--- src/rtl/uart_pkg.sv ---
// Shared UART definitions: FSM state encoding and parity mode constants, used by the RX and TX
// engines.
package uart_pkg;

   typedef enum logic [2:0] {
      StIdle,
      StStart,
      StData,
      StParity,
      StStop
   } uart_state_e;

   localparam logic [1:0] PARITY_NONE = 2'd0;
   localparam logic [1:0] PARITY_ODD  = 2'd1;
   localparam logic [1:0] PARITY_EVEN = 2'd2;

   // Mode 3 is reserved and behaves as no parity.
   function automatic logic parity_enabled(input logic [1:0] mode);
      return (mode == PARITY_ODD) || (mode == PARITY_EVEN);
   endfunction

   // acc is the XOR of the data bits and the received parity bit.
   function automatic logic parity_error(input logic [1:0] mode, input logic acc);
      return (mode == PARITY_ODD) ? ~acc : acc;
   endfunction

endpackage

--- src/rtl/uart_sync.sv ---
// Two-flop synchroniser for asynchronous inputs whose idle level is high; both flops reset to 1.
module uart_sync (
   input  logic clk_i,
   input  logic rst_ni,
   input  logic d_i,
   output logic q_o
);

   logic meta_q;
   logic sync_q;

   always_ff @(posedge clk_i or negedge rst_ni) begin
      if (!rst_ni) begin
         meta_q <= 1'b1;
         sync_q <= 1'b1;
      end else begin
         meta_q <= d_i;
         sync_q <= meta_q;
      end
   end

   assign q_o = sync_q;

endmodule

--- src/rtl/uart_rx.sv ---
// UART receive engine: oversampled 8-bit frames with optional odd/even parity and one stop bit.
// Define UART_RX_MAJORITY_EN for 2-of-3 majority voting around each sample point.
module uart_rx
   import uart_pkg::*;
#(
   parameter int unsigned CLK_DIV_WIDTH = 16
) (
   input  logic                     clk,
   input  logic                     resetb,
   input  logic [CLK_DIV_WIDTH-1:0] clk_div,
   input  logic [1:0]               parity_mode,
   input  logic                     rx,
   output logic                     re,
   output logic [7:0]               rx_data,
   output logic                     rx_error,
   output logic                     rx_busy
);

   localparam logic [CLK_DIV_WIDTH-1:0] One = CLK_DIV_WIDTH'(1);

   logic                     rx_s;
   logic                     rx_prev_q;
   uart_state_e              state_q;
   logic [CLK_DIV_WIDTH-1:0] div_q;
   logic [CLK_DIV_WIDTH-1:0] cnt_q;
   logic [CLK_DIV_WIDTH-1:0] mid_cnt;
   logic [CLK_DIV_WIDTH-1:0] tick_cnt;
   logic [1:0]               mode_q;
   logic [2:0]               bit_idx_q;
   logic [7:0]               shift_q;
   logic                     par_q;
   logic                     par_err_q;
   logic                     re_q;
   logic                     err_q;
   logic                     busy_q;
   logic [7:0]               data_q;
   logic                     tick;
   logic                     samp;

   uart_sync u_sync (
      .clk_i  (clk),
      .rst_ni (resetb),
      .d_i    (rx),
      .q_o    (rx_s)
   );

   // Counter value reached once div>>1 cycles of the current bit period have elapsed.
   assign mid_cnt = div_q - One - (div_q >> 1);

`ifdef UART_RX_MAJORITY_EN
   logic [1:0] hist_q;

   always_ff @(posedge clk or negedge resetb) begin
      if (!resetb) begin
         hist_q <= 2'b11;
      end else begin
         hist_q <= {hist_q[0], rx_s};
      end
   end

   // Decide one cycle after mid, once the mid+1 sample is available.
   always_comb begin
      tick_cnt = mid_cnt - One;
      samp     = (hist_q[1] & hist_q[0]) | (hist_q[1] & rx_s) | (hist_q[0] & rx_s);
   end
`else
   always_comb begin
      tick_cnt = mid_cnt;
      samp     = rx_s;
   end
`endif

   assign tick = (cnt_q == tick_cnt);

   always_ff @(posedge clk or negedge resetb) begin
      if (!resetb) begin
         rx_prev_q <= 1'b1;
         state_q   <= StIdle;
         div_q     <= '0;
         cnt_q     <= '0;
         mode_q    <= PARITY_NONE;
         bit_idx_q <= '0;
         shift_q   <= '0;
         par_q     <= 1'b0;
         par_err_q <= 1'b0;
         re_q      <= 1'b0;
         err_q     <= 1'b0;
         busy_q    <= 1'b0;
         data_q    <= '0;
      end else begin
         rx_prev_q <= rx_s;
         re_q      <= 1'b0;
         err_q     <= 1'b0;
         if (state_q != StIdle) begin
            cnt_q <= (cnt_q == '0) ? div_q - One : cnt_q - One;
         end
         unique case (state_q)
            StIdle: begin
               // Only a high-to-low transition starts a frame, so a held break never retriggers.
               if (rx_prev_q && !rx_s) begin
                  state_q <= StStart;
                  busy_q  <= 1'b1;
                  div_q   <= clk_div;
                  mode_q  <= parity_mode;
                  cnt_q   <= clk_div - One;
               end
            end
            StStart: begin
               if (tick) begin
                  if (samp) begin
                     state_q <= StIdle;
                     busy_q  <= 1'b0;
                  end else begin
                     state_q   <= StData;
                     bit_idx_q <= '0;
                     par_q     <= 1'b0;
                     par_err_q <= 1'b0;
                  end
               end
            end
            StData: begin
               if (tick) begin
                  shift_q   <= {samp, shift_q[7:1]};
                  par_q     <= par_q ^ samp;
                  bit_idx_q <= bit_idx_q + 3'd1;
                  if (bit_idx_q == 3'd7) begin
                     state_q <= parity_enabled(mode_q) ? StParity : StStop;
                  end
               end
            end
            StParity: begin
               if (tick) begin
                  par_err_q <= parity_error(mode_q, par_q ^ samp);
                  state_q   <= StStop;
               end
            end
            StStop: begin
               // Leave at mid stop bit so an immediately following start edge is not missed.
               if (tick) begin
                  state_q <= StIdle;
                  busy_q  <= 1'b0;
                  if (samp && !par_err_q) begin
                     re_q   <= 1'b1;
                     data_q <= shift_q;
                  end else begin
                     err_q <= 1'b1;
                  end
               end
            end
            default: begin
               state_q <= StIdle;
               busy_q  <= 1'b0;
            end
         endcase
      end
   end

   assign re       = re_q;
   assign rx_error = err_q;
   assign rx_busy  = busy_q;
   assign rx_data  = data_q;

endmodule

--- config.mk ---
export PLATFORM = ihp-sg13g2
export DESIGN_NAME = uart_rx
export DESIGN_NICKNAME = d
export VERILOG_FILES = /design/src/rtl/uart_pkg.sv /design/src/rtl/uart_sync.sv /design/src/rtl/uart_rx.sv
export SDC_FILE = /design/constraint.sdc
export NUM_CORES = 1
export LEC_CHECK = 0
export BUFFER_PORTS_ARGS = -buffer_cell sg13g2_buf_2
export CAP_MARGIN = 20
export CELL_PAD_IN_SITES_DETAIL_PLACEMENT = 1
export CELL_PAD_IN_SITES_GLOBAL_PLACEMENT = 2
export CORE_ASPECT_RATIO = 1.25
export CORE_MARGIN = 35
export CORE_UTILIZATION = 40
export DETAILED_ROUTE_END_ITERATION = 12
export PLACE_DENSITY = 0.79
export SYNTH_ARGS = -nofsm -noshare
export SYNTH_HDL_FRONTEND = slang
export SYNTH_SLANG_ARGS = --single-unit
--- constraint.sdc ---
create_clock -name clk -period 2.25 [get_ports clk]
set_clock_uncertainty 0.05 [all_clocks]
set_input_delay 0.1125 -clock clk [delete_from_list [all_inputs] [get_ports clk]]
set_output_delay 0.1125 -clock clk [all_outputs]
set_load 0.005 [all_outputs]
--- ihp-sg13g2_excerpts/config.mk ---
# Some lines of ihp-sg13g2/config.mk
# The design's config.mk overrides what is set with ?=.
export DONT_USE_CELLS += \
sg13g2_lgcp_1 \
sg13g2_sighold \
sg13g2_slgcp_1 \
sg13g2_dfrbp_2
export CORE_MARGIN ?= 17.5
export PLACE_DENSITY ?= 0.65
export MIN_ROUTING_LAYER    ?= Metal2
export MAX_ROUTING_LAYER    ?= Metal5
--- ihp-sg13g2_excerpts/tech.lef ---
# Some lines of ihp-sg13g2/lef/sg13g2_tech.lef
LAYER Metal1
  TYPE ROUTING ;
  DIRECTION HORIZONTAL ;
  PITCH 0.42 ;
  WIDTH 0.16 ;
END Metal1
LAYER Metal2
  TYPE ROUTING ;
  DIRECTION VERTICAL ;
  PITCH 0.48 ;
  WIDTH 0.20 ;
END Metal2
LAYER Metal3
  TYPE ROUTING ;
  DIRECTION HORIZONTAL ;
  PITCH 0.42 ;
  WIDTH 0.20 ;
END Metal3
LAYER Metal4
  TYPE ROUTING ;
  DIRECTION VERTICAL ;
  PITCH 0.48 ;
  WIDTH 0.20 ;
END Metal4
LAYER Metal5
  TYPE ROUTING ;
  DIRECTION HORIZONTAL ;
  PITCH 0.42 ;
  WIDTH 0.20 ;
END Metal5
# Some lines of ihp-sg13g2/lef/sg13g2_stdcell.lef
SITE CoreSite
  CLASS CORE ;
  SIZE 0.48 BY 3.78 ;
END CoreSite
--- ihp-sg13g2_excerpts/setRC.tcl ---
# Some lines of ihp-sg13g2/setRC.tcl
# kohm/um and pF/um, for estimates until the routed wires are extracted.
set_layer_rc -layer Metal2 -resistance 2.53519E-03 -capacitance 1.69121E-04
set_layer_rc -layer Metal3 -resistance 1.54329E-03 -capacitance 1.82832E-04
set_layer_rc -layer Metal4 -resistance 6.31424E-04 -capacitance 1.66454E-04
set_layer_rc -layer Metal5 -resistance 6.84051E-04 -capacitance 8.57431E-05
set_wire_rc -signal -resistance 2.07259E-03 -capacitance 1.73072E-04
set_wire_rc -clock -resistance 2.48603E-03 -capacitance 1.44812E-04
--- ihp-sg13g2_excerpts/cells.lib ---
/* Excerpt of the cell library that the flow read, with its values unchanged. Cells: for some kinds
   of gate, the type with the most total area after synthesis (run 1). It also covers part of the
   worst setup path after layout (run 1). Delay tables are given for some arcs of that path, cut to
   the rows and columns near its slews and loads. Of an arc's conditions, only those that set its
   delay on the path are kept. Further tables are examples, with their first few index points only.
   Other cells, attributes and tables are omitted. */
/* ihp-sg13g2/lib/sg13g2_stdcell_typ_1p20V_25C.lib */
library (sg13g2_stdcell_typ_1p20V_25C) {
  delay_model : table_lookup;
  capacitive_load_unit (1,pf);
  leakage_power_unit : "1pW";
  time_unit : "1ns";
  voltage_unit : "1V";
  nom_temperature : 25;
  nom_voltage : 1.2;
  operating_conditions (sg13g2_stdcell_typ_1p20V_25C) {
    process : 1;
    temperature : 25;
    voltage : 1.2;
  }
  power_lut_template (POWER_7x7ds1) {
    variable_1 : input_transition_time;
    variable_2 : total_output_net_capacitance;
  }
  lu_table_template (TIMING_DELAY_7x7ds1) {
    variable_1 : input_net_transition;
    variable_2 : total_output_net_capacitance;
  }
  power_lut_template (passive_POWER_7x1ds1) {
    variable_1 : input_transition_time;
  }
  cell (sg13g2_a21o_1) {
    area : 12.7008;
    pin (X) {
      direction : "output";
      function : "((A1*A2)+B1)";
      timing () {
        related_pin : "A2";
        timing_sense : positive_unate;
        timing_type : combinational;
        when : "!B1";
        cell_fall (TIMING_DELAY_7x7ds1) {
          index_1 ("0.0186, 0.0966");
          index_2 ("0.001, 0.0234, 0.039");
          values ( \
            "0.100553, 0.165033, 0.201213", \
            "0.131804, 0.196942, 0.23306" \
          );
        }
      }
    }
    pin (A1) {
      direction : "input";
      capacitance : 0.00271758;
    }
    pin (A2) {
      direction : "input";
      capacitance : 0.00280734;
    }
    pin (B1) {
      direction : "input";
      capacitance : 0.00263163;
    }
  }
  cell (sg13g2_buf_1) {
    area : 7.2576;
    pin (X) {
      direction : "output";
      function : "A";
      timing () {
        related_pin : "A";
        timing_sense : positive_unate;
        timing_type : combinational;
        cell_fall (TIMING_DELAY_7x7ds1) {
          index_1 ("0.0186, 0.0966, 0.174");
          index_2 ("0.0234, 0.039");
          values ( \
            "0.107891, 0.142774", \
            "0.142136, 0.177085", \
            "0.163464, 0.198522" \
          );
        }
      }
    }
    pin (A) {
      direction : "input";
      capacitance : 0.00226339;
    }
  }
  cell (sg13g2_dfrbpq_1) {
    area : 48.9888;
    cell_leakage_power : 510.516;
    pin (Q) {
      direction : "output";
      function : "IQ";
      timing () {
        related_pin : "CLK";
        timing_sense : non_unate;
        timing_type : rising_edge;
        cell_fall (TIMING_DELAY_7x7ds1) {
          index_1 ("0.0186, 0.0966, 0.174");
          index_2 ("0.0234, 0.039");
          values ( \
            "0.209118, 0.243731", \
            "0.246853, 0.281603", \
            "0.272107, 0.306819" \
          );
        }
      }
    }
    pin (CLK) {
      direction : "input";
      capacitance : 0.00276968;
      internal_power () {
        rise_power (passive_POWER_7x1ds1) {
          index_1 ("0.0186, 0.0966");
          values ( \
            "0.0110468, 0.0106605" \
          );
        }
      }
    }
    pin (D) {
      direction : "input";
      capacitance : 0.00141962;
    }
    pin (RESET_B) {
      direction : "input";
      capacitance : 0.00508666;
    }
    ff (IQ,IQN) {
      clear : "RESET_B'";
      clocked_on : "CLK";
      next_state : "D";
    }
  }
  cell (sg13g2_mux2_1) {
    area : 18.144;
    cell_leakage_power : 246.339;
    pin (X) {
      direction : "output";
      function : "(!S*A0)+(S*A1)";
      timing () {
        related_pin : "S";
        timing_sense : negative_unate;
        timing_type : combinational;
        when : "(A0 * !A1)";
        cell_rise (TIMING_DELAY_7x7ds1) {
          index_1 ("0.0186, 0.0966");
          index_2 ("0.001, 0.0234, 0.039");
          values ( \
            "0.115562, 0.184804, 0.228487", \
            "0.148863, 0.218209, 0.261906" \
          );
        }
      }
      internal_power () {
        related_pin : "S";
        rise_power (POWER_7x7ds1) {
          index_1 ("0.0186, 0.0966, 0.174");
          index_2 ("0.001, 0.0234, 0.039");
          values ( \
            "0.00907677, 0.00945737, 0.00948487", \
            "0.00898543, 0.00934673, 0.00940513", \
            "0.00895423, 0.00924473, 0.00930633" \
          );
        }
      }
    }
    pin (A0) {
      direction : "input";
      capacitance : 0.00278055;
    }
    pin (A1) {
      direction : "input";
      capacitance : 0.00288461;
    }
    pin (S) {
      direction : "input";
      capacitance : 0.00505031;
    }
  }
  cell (sg13g2_nand2_1) {
    area : 7.2576;
    cell_leakage_power : 81.2456;
    pin (Y) {
      direction : "output";
      function : "!(A*B)";
    }
    pin (A) {
      direction : "input";
      capacitance : 0.00288593;
    }
    pin (B) {
      direction : "input";
      capacitance : 0.00297812;
    }
  }
  cell (sg13g2_nand2_2) {
    area : 10.8864;
    pin (Y) {
      direction : "output";
      function : "!(A*B)";
      timing () {
        related_pin : "A";
        timing_sense : negative_unate;
        timing_type : combinational;
        cell_fall (TIMING_DELAY_7x7ds1) {
          index_1 ("0.0186, 0.0966");
          index_2 ("0.001, 0.0468");
          values ( \
            "0.027759, 0.128487", \
            "0.0486642, 0.169885" \
          );
        }
      }
    }
    pin (A) {
      direction : "input";
      capacitance : 0.00559162;
    }
    pin (B) {
      direction : "input";
      capacitance : 0.00571313;
    }
  }
  cell (sg13g2_nor2_1) {
    area : 7.2576;
    cell_leakage_power : 82.9235;
    pin (Y) {
      direction : "output";
      function : "!(A+B)";
    }
    pin (A) {
      direction : "input";
      capacitance : 0.00304068;
    }
    pin (B) {
      direction : "input";
      capacitance : 0.00291906;
    }
  }
  cell (sg13g2_o21ai_1) {
    area : 9.072;
    cell_leakage_power : 126.64;
    pin (Y) {
      direction : "output";
      function : "!((A1+A2)*B1)";
    }
    pin (A1) {
      direction : "input";
      capacitance : 0.00337155;
    }
    pin (A2) {
      direction : "input";
      capacitance : 0.0033406;
    }
    pin (B1) {
      direction : "input";
      capacitance : 0.00320963;
    }
  }
}
## The excerpt's cells in the synthesized netlist (run 1)

Cells by type:

| library cell | number | area of all instances (µm²) |
|---|---|---|
| dfrbpq_1 | 64 | 3,135.3 |
| mux2_1 | 36 | 653.2 |
| o21ai_1 | 54 | 489.9 |
| nand2_1 | 41 | 297.6 |
| nor2_1 | 34 | 246.8 |
| buf_1 | 31 | 225.0 |
| a21o_1 | 4 | 50.8 |
| other types (23) | 222 | 2,391.1 |
| all cells | 486 | 7,489.6 |

## Slew, load and delay along the final worst setup path (run 1)

Extracted parasitics: loads include the wires, and delays are computed at the effective capacitance, not at the whole load.

| start of the path | value |
|---|---|
| kind | flip-flop to flip-flop |
| launch clock arrival | 0.2869 ns |

Arcs:

| library cell | timing arc | transitions | input wire delay (ns) | slew at the input (ns) | output load (pF) | cell delay (ns) |
|---|---|---|---|---|---|---|
| dfrbpq_1 | CLK to Q | rise to fall | 0.0000 | 0.0272 | 0.0339 | 0.2363 |
| or4_1 | A to X | fall to fall | 0.0005 | 0.1092 | 0.0220 | 0.2967 |
| nor3_2 | A to Y | fall to rise | 0.0003 | 0.1077 | 0.0141 | 0.1562 |
| buf_2 | A to X | rise to rise | 0.0002 | 0.1280 | 0.0208 | 0.1341 |
| nand2_2 | A to Y | rise to fall | 0.0005 | 0.0551 | 0.0170 | 0.0759 |
| mux2_1 | S to X | fall to rise | 0.0001 | 0.0784 | 0.0133 | 0.1792 |
| nand2_1 | B to Y | rise to fall | 0.0002 | 0.0695 | 0.0056 | 0.0717 |
| or4_1 | C to X | fall to fall | 0.0001 | 0.0495 | 0.0163 | 0.2355 |
| buf_1 | A to X | fall to fall | 0.0002 | 0.0858 | 0.0264 | 0.1440 |
| buf_1 | A to X | fall to fall | 0.0002 | 0.0880 | 0.0328 | 0.1588 |
| or3_1 | A to X | fall to fall | 0.0010 | 0.1076 | 0.0037 | 0.1716 |
| a21o_1 | A2 to X | fall to fall | 0.0000 | 0.0360 | 0.0024 | 0.1115 |

| at the end point | value |
|---|---|
| arrival time | 2.2620 ns |
| required time | 2.3786 ns |
| slack | 0.1166 ns |

==> results of run 1 <==
## kinds of logic after synthesis
family	count (synthesis)	share of synthesized area
buffers and inverters	59	0.0664
muxes	36	0.0872
xor gates and xnor gates	25	0.0485
DFF	64	0.419
AOI/OAI and AO/OA	95	0.122
and+or+nand+nor	207	0.258
## sequential cells by signal, indices dropped and copies added, names as in the netlist, 2 cells and up
register / count
cnt_q: 16
state_q: 3
mode_q: 2
bit_idx_q: 3
shift_q: 8
rx_data: 8
div_q: 16
## synth_stat cells, types with 7 or more instances
cell type,n
xnor2_1,14
xor2_1,11
or4_1,9
nand2_1,41
dfrbpq_1,64
nor2b_1,9
nor2_1,34
mux2_1,36
nand3_1,25
inv_1,13
a22oi_1,7
nand3b_1,7
buf_1,31
nand2b_1,26
nor3_1,18
a21oi_1,26
nor4_1,11
buf_2,8
o21ai_1,54
## worst max-delay path: stages (launching register included)
cell and delay [ps]:
dfrbpq_1 240, or4_1 300, nor3_2 160, buf_2 130
nand2_2 80, mux2_1 180, nand2_1 70, or4_1 240
buf_1 140, buf_1 160, or3_1 170, a21o_1 110
## layout make-up
type	instances	area share
multi-input cells	363	0.440
flip-flops and latches	64	0.356
repair buffers	100	0.110
clock buffers	17	0.0852
inverters	13	0.00804
## final timing paths
check | to | slack (ps) | depth (start not counted)
hold reg to reg | u_sync.q_o$_DFF_PN1_ | 150 | 0
min in group asynchronous | bit_idx_q[2]$_DFFE_PN0P_ | 350 | 2
setup / recovery | bit_idx_q[1]$_DFFE_PN0P_ | 120 | 11
max in group asynchronous | shift_q[2]$_DFFE_PN0P_ | 1090 | 5
setup reg to reg | bit_idx_q[1]$_DFFE_PN0P_ | 120 | 11
hold / removal | div_q[0]$_DFFE_PN0P_ | 20 | 2
## routing by layer
metal / wire (microns) / part of all wire / GRT usage
Metal3: 6560 / 0.41 / 0.0753
Metal4: 596 / 0.037 / 0.000825
Metal2: 8900 / 0.55 / 0.134
Metal5: 42 / 0.0026 / 0
## where the power goes
part / internal, mW / switching [mW] / total, mW
clock: 1.06 / 0.399 / 1.46
combinational: 0.463 / 0.545 / 1.01
sequential: 1.88 / 0.234 / 2.11
## what timing repair did
item / 4_1_cts / 5_1_grt
hold buffers: 18 / 0
setup buffers: 0 / 5
endpoints found under the hold margin: 20 / 0
endpoints found under the setup margin: 0 / 11
resized for setup: 0 / 4
==> flow_summary.json, run 1 <==
{
  "pre_cts_slack_ps": 80.7,
  "cp-startpoint": "div_q[3]$_DFFE_PN0P_",
  "most-common-layout-cells": "dfrbpq_1, o21ai_1, buf_1",
  "report.final.slew_viol_count": 0,
  "cp.required_ps": 2380,
  "ant_nets": 0,
  "io_buffer_count": 31,
  "die_h_microns": 223,
  "multi_input_area_sq_mm": 0.00388,
  "total_power_mw": 4.58,
  "start_util": 0.417,
  "hold_ws_ps": 23.8,
  "grt_max_degree": 17,
  "grtUsageTotal": 0.0508,
  "wl_per_cell_microns": 28.9,
  "cap_violations": 0,
  "antenna_found_initial": 0,
  "grt_pass1_wl_microns": 24700,
  "hpwl_microns": 12400,
  "final_area_sq_mm": 0.00880,
  "rows": 39,
  "syn_area_sq_mm": 0.00749,
  "leakagePower_nw": 577,
  "htree_num_levels": 4,
  "num_antenna_cells": 0,
  "cts-root-buf": "buf_8",
  "gp_congestion": 0.497,
  "die-width_microns": 192,
  "cp-end-kind": "register",
  "grt.overflow.total": 0,
  "vdd_drop_max_mv": 5.00,
  "vias_per_cell": 6.34,
  "rsz0062_at_grt": "no",
  "syn_area_per_cell_sq_um": 15.4,
  "critical_path_arrival_ps": 2260,
  "final_common_cell": "dfrbpq_1",
  "numCtsBuffers": 17,
  "syn_nets": 507,
  "io_pins": 32,
  "status": "finished, violations left",
  "powerDensity_mw_per_mm2": 520,
  "ys_top_cells_by_area": "dfrbpq_1, mux2_1, o21ai_1",
  "r2r_start": "div_q[3]$_DFFE_PN0P_",
  "place_inst": 517,
  "cp_max_fo": 7,
  "crit_type": "register to register",
  "violations": "fanout limit",
  "drtIter0Drc": 159,
  "synthFlopType": "dfrbpq_1",
  "clkLatencyLatePin_ps": 290,
  "fillers": 1225,
  "syn_inst": 486,
  "yosys.cell_types.count": 30,
  "firstDrtPassIters": 4,
  "hold_viol_final": 0,
  "setup_violations": 0,
  "hold_class": "primary input to register",
  "min_period_ps": 2130,
  "nWellTaps": 0,
  "core_area_sq_mm": 0.0180,
  "path_clk_slew_ps": 30,
  "synth_top_area_share": 0.419,
  "ys_ff_latch": 64,
  "post_dp_cell_area_sq_mm": 0.00770,
  "area_growth_pct": 17.5,
  "hp-start": "clk_div[0]",
  "cts_buffer_depth": 2,
  "critPathLaunchType": "register",
  "synth_area_leader_cell": "dfrbpq_1",
  "max_freq_mhz": 469,
  "slew_headroom": 0.769,
  "instances_no_fill": 557,
  "vias": 3533,
  "period_share": 0.948,
  "postLayoutSetupSlackWorst_ps": 117,
  "ys_seq_area_frac": 0.419,
  "cts.sinks": 64,
  "regArea_sq_mm": 0.00314,
  "grt_pass1_vias": 3734,
  "tightest_slew_ps": 578,
  "drt-total-wl_microns": 16100,
  "drv_fanout": 1,
  "fin_nets": 580,
  "drc_errors": 0,
  "tritoncts": "done",
  "yosysWarnings": 1,
  "die-area_sq_mm": 0.0429,
  "final_util": 0.490,
  "drive_gt1_frac": 0.111,
  "final.setup.tns_ps": 0
}
(Power assumes the default switching activity.)
==> inputs of run 2 (changes only) <==
--- a/config.mk
+++ b/config.mk
@@ -11,9 +11,10 @@
 export CELL_PAD_IN_SITES_GLOBAL_PLACEMENT = 2
 export CORE_ASPECT_RATIO = 1.25
 export CORE_MARGIN = 35
-export CORE_UTILIZATION = 40
+export CORE_UTILIZATION = 41
 export DETAILED_ROUTE_END_ITERATION = 12
-export PLACE_DENSITY = 0.79
+export PLACE_DENSITY = 0.8
 export SYNTH_ARGS = -nofsm -noshare
 export SYNTH_HDL_FRONTEND = slang
+export SYNTH_HIERARCHICAL = 1
 export SYNTH_SLANG_ARGS = --single-unit
==> flow_summary.json, run 2 <==
{
  "antenna_found_initial": 0,
  "max_freq_mhz": 490,
  "crit_path_frequent_cell": "buf_1",
  "cts_buffer_depth": 2,
  "wl_per_cell_microns": 31.4,
  "fin_nets": 590,
  "cts_setup_buffers": 0,
  "htree_num_levels": 4,
  "period_share": 0.908,
  "status": "finished, violations left",
  "hold_viol_final": 0,
  "die-area_sq_mm": 0.0434,
  "vias": 3851,
  "powerDensity_mw_per_mm2": 524,
  "area_growth_pct": 15.3,
  "grt_max_degree": 17,
  "vias_per_cell": 6.79,
  "rr_endpoint": "shift_q[6]$_DFFE_PN0P_",
  "start_util": 0.419,
  "multi_input_area_sq_mm": 0.00400,
  "io_pins": 32,
  "drc_errors": 0,
  "violations": "fanout limit",
  "grt_pass1_wl_microns": 27400,
  "worstHoldPathCells": 2,
  "reg2regPathDepth": 11,
  "yosys.cell_types.count": 38,
  "regArea_sq_mm": 0.00314,
  "tightest_slew_ps": 354,
  "most-common-layout-cells": "dfrbpq_1, o21ai_1, buf_1",
  "r2r_start": "div_q[4]$_DFFE_PN0P_",
  "ys_ff_latch": 64,
  "grt.overflow.total": 0,
  "report.final.slew_viol_count": 0,
  "path_clk_slew_ps": 30,
  "syn_area_per_cell_sq_um": 15.9,
  "syn_nets": 511,
  "crit_buf_inv": 3,
  "hpwl_microns": 14000,
  "grtUsageTotal": 0.0557,
  "grt_pass1_vias": 3906,
  "leakagePower_nw": 608,
  "gp_congestion": 0.494,
  "tritoncts": "done",
  "cpMaxStageDelayCell": "dfrbpq_1",
  "hold_class": "primary input to register",
  "crit_type": "register to register",
  "core_area_sq_mm": 0.0187,
  "critical-path-max-stage-delay_ps": 230,
  "syn_inst": 490,
  "synth_commonest_cells": "dfrbpq_1, o21ai_1, mux2_1",
  "place_inst": 531,
  "final.setup.tns_ps": 0,
  "nWellTaps": 0,
  "path_cells": "buf_1 -> buf_1 -> nor2b_1 -> o21ai_1 -> nand3_1 -> nor4_2 -> and4_1 -> nand4_1 -> nor2_1 -> buf_2 -> mux2_1",
  "cp.required_ps": 2370,
  "cp_max_fo": 8,
  "drt-total-wl_microns": 17800,
  "cp-end-kind": "register",
  "slew_headroom": 0.859,
  "fillers": 1261,
  "ys_seq_area_frac": 0.401,
  "synth_area_leader_cell": "dfrbpq_1",
  "ant_nets": 0,
  "cts.sinks": 64,
  "drive_gt1_frac": 0.131,
  "num_antenna_cells": 0,
  "synth_top_area_share": 0.401,
  "syn_area_sq_mm": 0.00781,
  "io_buffer_count": 31,
  "numCtsBuffers": 17,
  "setup_violations": 0,
  "hold_ws_ps": 31.4,
  "rsz0062_at_grt": "no",
  "ys_top_cells_by_area": "dfrbpq_1, mux2_1, o21ai_1",
  "post_dp_cell_area_sq_mm": 0.00792,
  "critPathLaunchType": "register",
  "crit_family": "simple AND/OR/NAND/NOR gates",
  "clkLatencyLatePin_ps": 300,
  "firstDrtPassIters": 4,
  "instances_no_fill": 567,
  "final_common_cell": "dfrbpq_1",
  "reg2reg_slack_ps": 210,
  "yosysWarnings": 4,
  "drtIter0Drc": 178,
  "die-width_microns": 193,
  "vdd_drop_max_mv": 5.94,
  "drv_fanout": 1,
  "rows": 40,
  "min_period_ps": 2040,
  "reg_top3": "cnt_q x16, div_q x16",
  "die_h_microns": 224,
  "synthFlopType": "dfrbpq_1",
  "critical_path_arrival_ps": 2170,
  "cap_violations": 0,
  "hp-start": "clk_div[1]",
  "whs_endpoint": "div_q[1]$_DFFE_PN0P_",
  "synth_most_common_cell": "dfrbpq_1",
  "final_area_sq_mm": 0.00900,
  "cts-root-buf": "buf_8"
}
## run 2: through the flow
step,power (mW),util,worst slack [ps]
detailed placement,3.21,0.424,76.3
finish,4.72,0.483,207
CTS,4.73,0.480,54.8
floorplan,3.00,-,306
global route,4.95,0.483,18.8
global placement,3.19,0.424,96.9
## run 2: cell type report
cell class                 instances  share of cell area
clock buffer                      17              0.0832
inverter                          26              0.0163
multi-input combinational        362               0.445
sequential                        64               0.348
timing repair buffer              98               0.107
## run 2: timing repair
item,in CTS,in global routing
hold endpoints to repair,21,1
resized for setup,0,5
setup endpoints to repair,0,21
hold buffers,18,1
## run 2: worst max-delay path by stage
| stage | from | to | slack, ps | cells after the start |
|---|---|---|---|---|
| final | div_q[4]$_DFFE_PN0P_ | shift_q[6]$_DFFE_PN0P_ | 210 | 11 |
| after global routing | div_q[4]$_DFFE_PN0P_ | state_q[1]$_DFFE_PN0P_ | 20 | 10 |
| after CTS | div_q[9]$_DFFE_PN0P_ | shift_q[0]$_DFFE_PN0P_ | 50 | 9 |
| after detailed placement | div_q[9]$_DFFE_PN0P_ | shift_q[3]$_DFFE_PN0P_ | 80 | 9 |
| after global placement | div_q[9]$_DFFE_PN0P_ | shift_q[3]$_DFFE_PN0P_ | 100 | 9 |
| after floorplan | div_q[1]$_DFFE_PN0P_ | rx_data[1]$_DFFE_PN0P_ | 310 | 12 |
## run 2: cell families (layout without fill, tap and decap cells)
logic type / count (synthesis) / count (layout) / synth area share
AOI/OAI and AO/OA: 98 / 98 / 0.127
xor gates and xnor gates: 28 / 28 / 0.0520
buffers and inverters: 64 / 141 / 0.0890
DFF: 64 / 64 / 0.401
muxes: 34 / 34 / 0.0792
and+or+nand+nor: 202 / 202 / 0.252
## run 2: power breakdown
part / switching, mW / internal (mW)
Combinational: 0.648 / 0.503
Clock: 0.411 / 1.06
Sequential: 0.221 / 1.87
Total: 1.28 / 3.44
## run 2: layer usage
| metal | vias up | GRT usage | wire length [microns] |
|---|---|---|---|
| Metal2 | 1841 | 0.151 | 10500 |
| Metal5 | - | 0 | 0 |
| Metal1 | 1943 | - | - |
| Metal4 | 0 | 0 | 404 |
| Metal3 | 67 | 0.0782 | 6950 |
==> inputs of run 3 (changes only) <==
--- a/config.mk
+++ b/config.mk
@@ -11,10 +11,11 @@
 export CELL_PAD_IN_SITES_GLOBAL_PLACEMENT = 2
 export CORE_ASPECT_RATIO = 1.25
 export CORE_MARGIN = 35
-export CORE_UTILIZATION = 41
+export CORE_UTILIZATION = 30
 export DETAILED_ROUTE_END_ITERATION = 12
-export PLACE_DENSITY = 0.8
+export PLACE_DENSITY = 0.61
 export SYNTH_ARGS = -nofsm -noshare
 export SYNTH_HDL_FRONTEND = slang
 export SYNTH_HIERARCHICAL = 1
 export SYNTH_SLANG_ARGS = --single-unit
+export TNS_END_PERCENT = 1
==> flow_summary.json, run 3 (synthesized netlist as in run 2, its figures left out) <==
{
  "setup_violations": 0,
  "cp.required_ps": 2380,
  "final_common_cell": "dfrbpq_1",
  "drv_fanout": 1,
  "period_share": 0.936,
  "rr_endpoint": "rx_data[5]$_DFFE_PN0P_",
  "cap_violations": 0,
  "whs_endpoint": "div_q[0]$_DFFE_PN0P_",
  "fillers": 1758,
  "nWellTaps": 0,
  "max_freq_mhz": 475,
  "die-area_sq_mm": 0.0537,
  "die-width_microns": 214,
  "antenna_found_initial": 0,
  "worstHoldPathCells": 2,
  "wl_per_cell_microns": 32.4,
  "hold_class": "primary input to register",
  "most-common-layout-cells": "dfrbpq_1, buf_1, o21ai_1",
  "metal4_length_microns": 328,
  "rsz0062_at_grt": "yes",
  "gp_congestion": 0.492,
  "r2r_start": "div_q[0]$_DFFE_PN0P_",
  "area_growth_pct": 15.9,
  "ant_nets": 0,
  "final.setup.tns_ps": 0,
  "dr_wl_metal3_microns": 8080,
  "io_buffer_count": 31,
  "cts_buffer_depth": 2,
  "crit_type": "register to register",
  "grt_pass1_wl_microns": 28700,
  "violations": "fanout limit",
  "status": "finished, violations left",
  "vias": 3833,
  "critical_path_arrival_ps": 2230,
  "vias_per_cell": 6.68,
  "cts_setup_buffers": 0,
  "io_pins": 32,
  "reg2reg_slack_ps": 140,
  "total_power_mw": 4.76,
  "leakagePower_nw": 1010,
  "drt-total-wl_microns": 18600,
  "final_util": 0.362,
  "critPathLaunchType": "register",
  "hpwl_microns": 14500,
  "clkLatencyLatePin_ps": 300,
  "tightest_slew_ps": 380,
  "report.final.slew_viol_count": 0,
  "hold_viol_final": 0,
  "cts-root-buf": "buf_8",
  "die_h_microns": 250,
  "hp-start": "clk_div[0]",
  "hold_ws_ps": 21.2,
  "powerDensity_mw_per_mm2": 525,
  "reg_top3": "cnt_q x16, div_q x16",
  "drtIter0Drc": 169,
  "drt-metal2-wl_microns": 10200,
  "drive_gt1_frac": 0.127,
  "tritoncts": "done",
  "cp-end-kind": "register",
  "core_area_sq_mm": 0.0250,
  "drc_errors": 0,
  "numCtsBuffers": 17,
  "cp_max_fo": 8,
  "min_period_ps": 2110,
  "grt.overflow.total": 0,
  "grt_max_degree": 17,
  "num_antenna_cells": 0,
  "vdd_drop_max_mv": 4.64,
  "path_clk_slew_ps": 30,
  "grt_pass1_vias": 4107,
  "htree_num_levels": 4,
  "fin_nets": 597,
  "slew_headroom": 0.848,
  "grtUsageTotal": 0.0476,
  "rows": 46,
  "reg2regPathDepth": 11,
  "firstDrtPassIters": 4,
  "start_util": 0.312,
  "cts.sinks": 64
}
run 3: worst max-delay path, cell delays in order (launching register included):
cell,delay [ps]
dfrbpq_1,210
buf_2,130
or4_1,270
buf_1,120
nor3_1,130
a221oi_1,90
nor4_1,180
nand3_1,110
or4_1,250
nor3_2,110
buf_4,160
mux2_1,170
run 3: repair_timing:
item / 4_1_cts / 5_1_grt
setup endpoints to repair: 0 / 21
gates resized for setup: 0 / 4
endpoints found under the hold margin: 19 / 0
hold buffers: 18 / 0
run 3: cell type report:
class,instances,area [sq um],share of cell area
Multi-Input combinational cell,362,4000,0.442
Sequential cell,64,3140,0.346
Clock buffer,17,749,0.0828
Timing Repair Buffer,105,1020,0.112
Inverter,26,147,0.0162
run 3: power breakdown:
| group | switching [mW] | internal, mW |
|---|---|---|
| Sequential | 0.206 | 1.87 |
| Clock | 0.436 | 1.06 |
| Combinational | 0.664 | 0.513 |
run 3: worst max-delay path by stage:
| stage | startpoint | endpoint | slack, ps | cells past startpoint |
|---|---|---|---|---|
| 3_5_place_dp | div_q[4]$_DFFE_PN0P_ | shift_q[7]$_DFFE_PN0P_ | 110 | 10 |
| 4_1_cts | div_q[4]$_DFFE_PN0P_ | shift_q[0]$_DFFE_PN0P_ | 80 | 10 |
| 6_report | div_q[0]$_DFFE_PN0P_ | rx_data[5]$_DFFE_PN0P_ | 140 | 11 |
| 2_1_floorplan | div_q[1]$_DFFE_PN0P_ | rx_data[1]$_DFFE_PN0P_ | 310 | 12 |
| 3_3_place_gp | div_q[9]$_DFFE_PN0P_ | rx_data[4]$_DFFE_PN0P_ | 110 | 9 |
| 5_1_grt | div_q[0]$_DFFE_PN0P_ | rx_data[1]$_DFFE_PN0P_ | -0.4 | 11 |
run 3: metal layers:
| metal | vias to the layer above | GRT usage | part of all wire |
|---|---|---|---|
| Metal3 | 50 | 0.0730 | 0.43 |
| Metal4 | 0 | 0.000893 | 0.018 |
| Metal5 | - | 0 | 0 |
| Metal2 | 1819 | 0.122 | 0.55 |
| Metal1 | 1964 | - | - |
run 3: per-stage QoR:
stage	instance area, sq um	setup WS, ps	instances
2_1_floorplan	7810	306	490
3_3_place_gp	7980	108	539
3_5_place_dp	7980	110	539
4_1_cts	9020	75.4	574
5_1_grt	9050	-0.398	574
6_report	9050	144	574
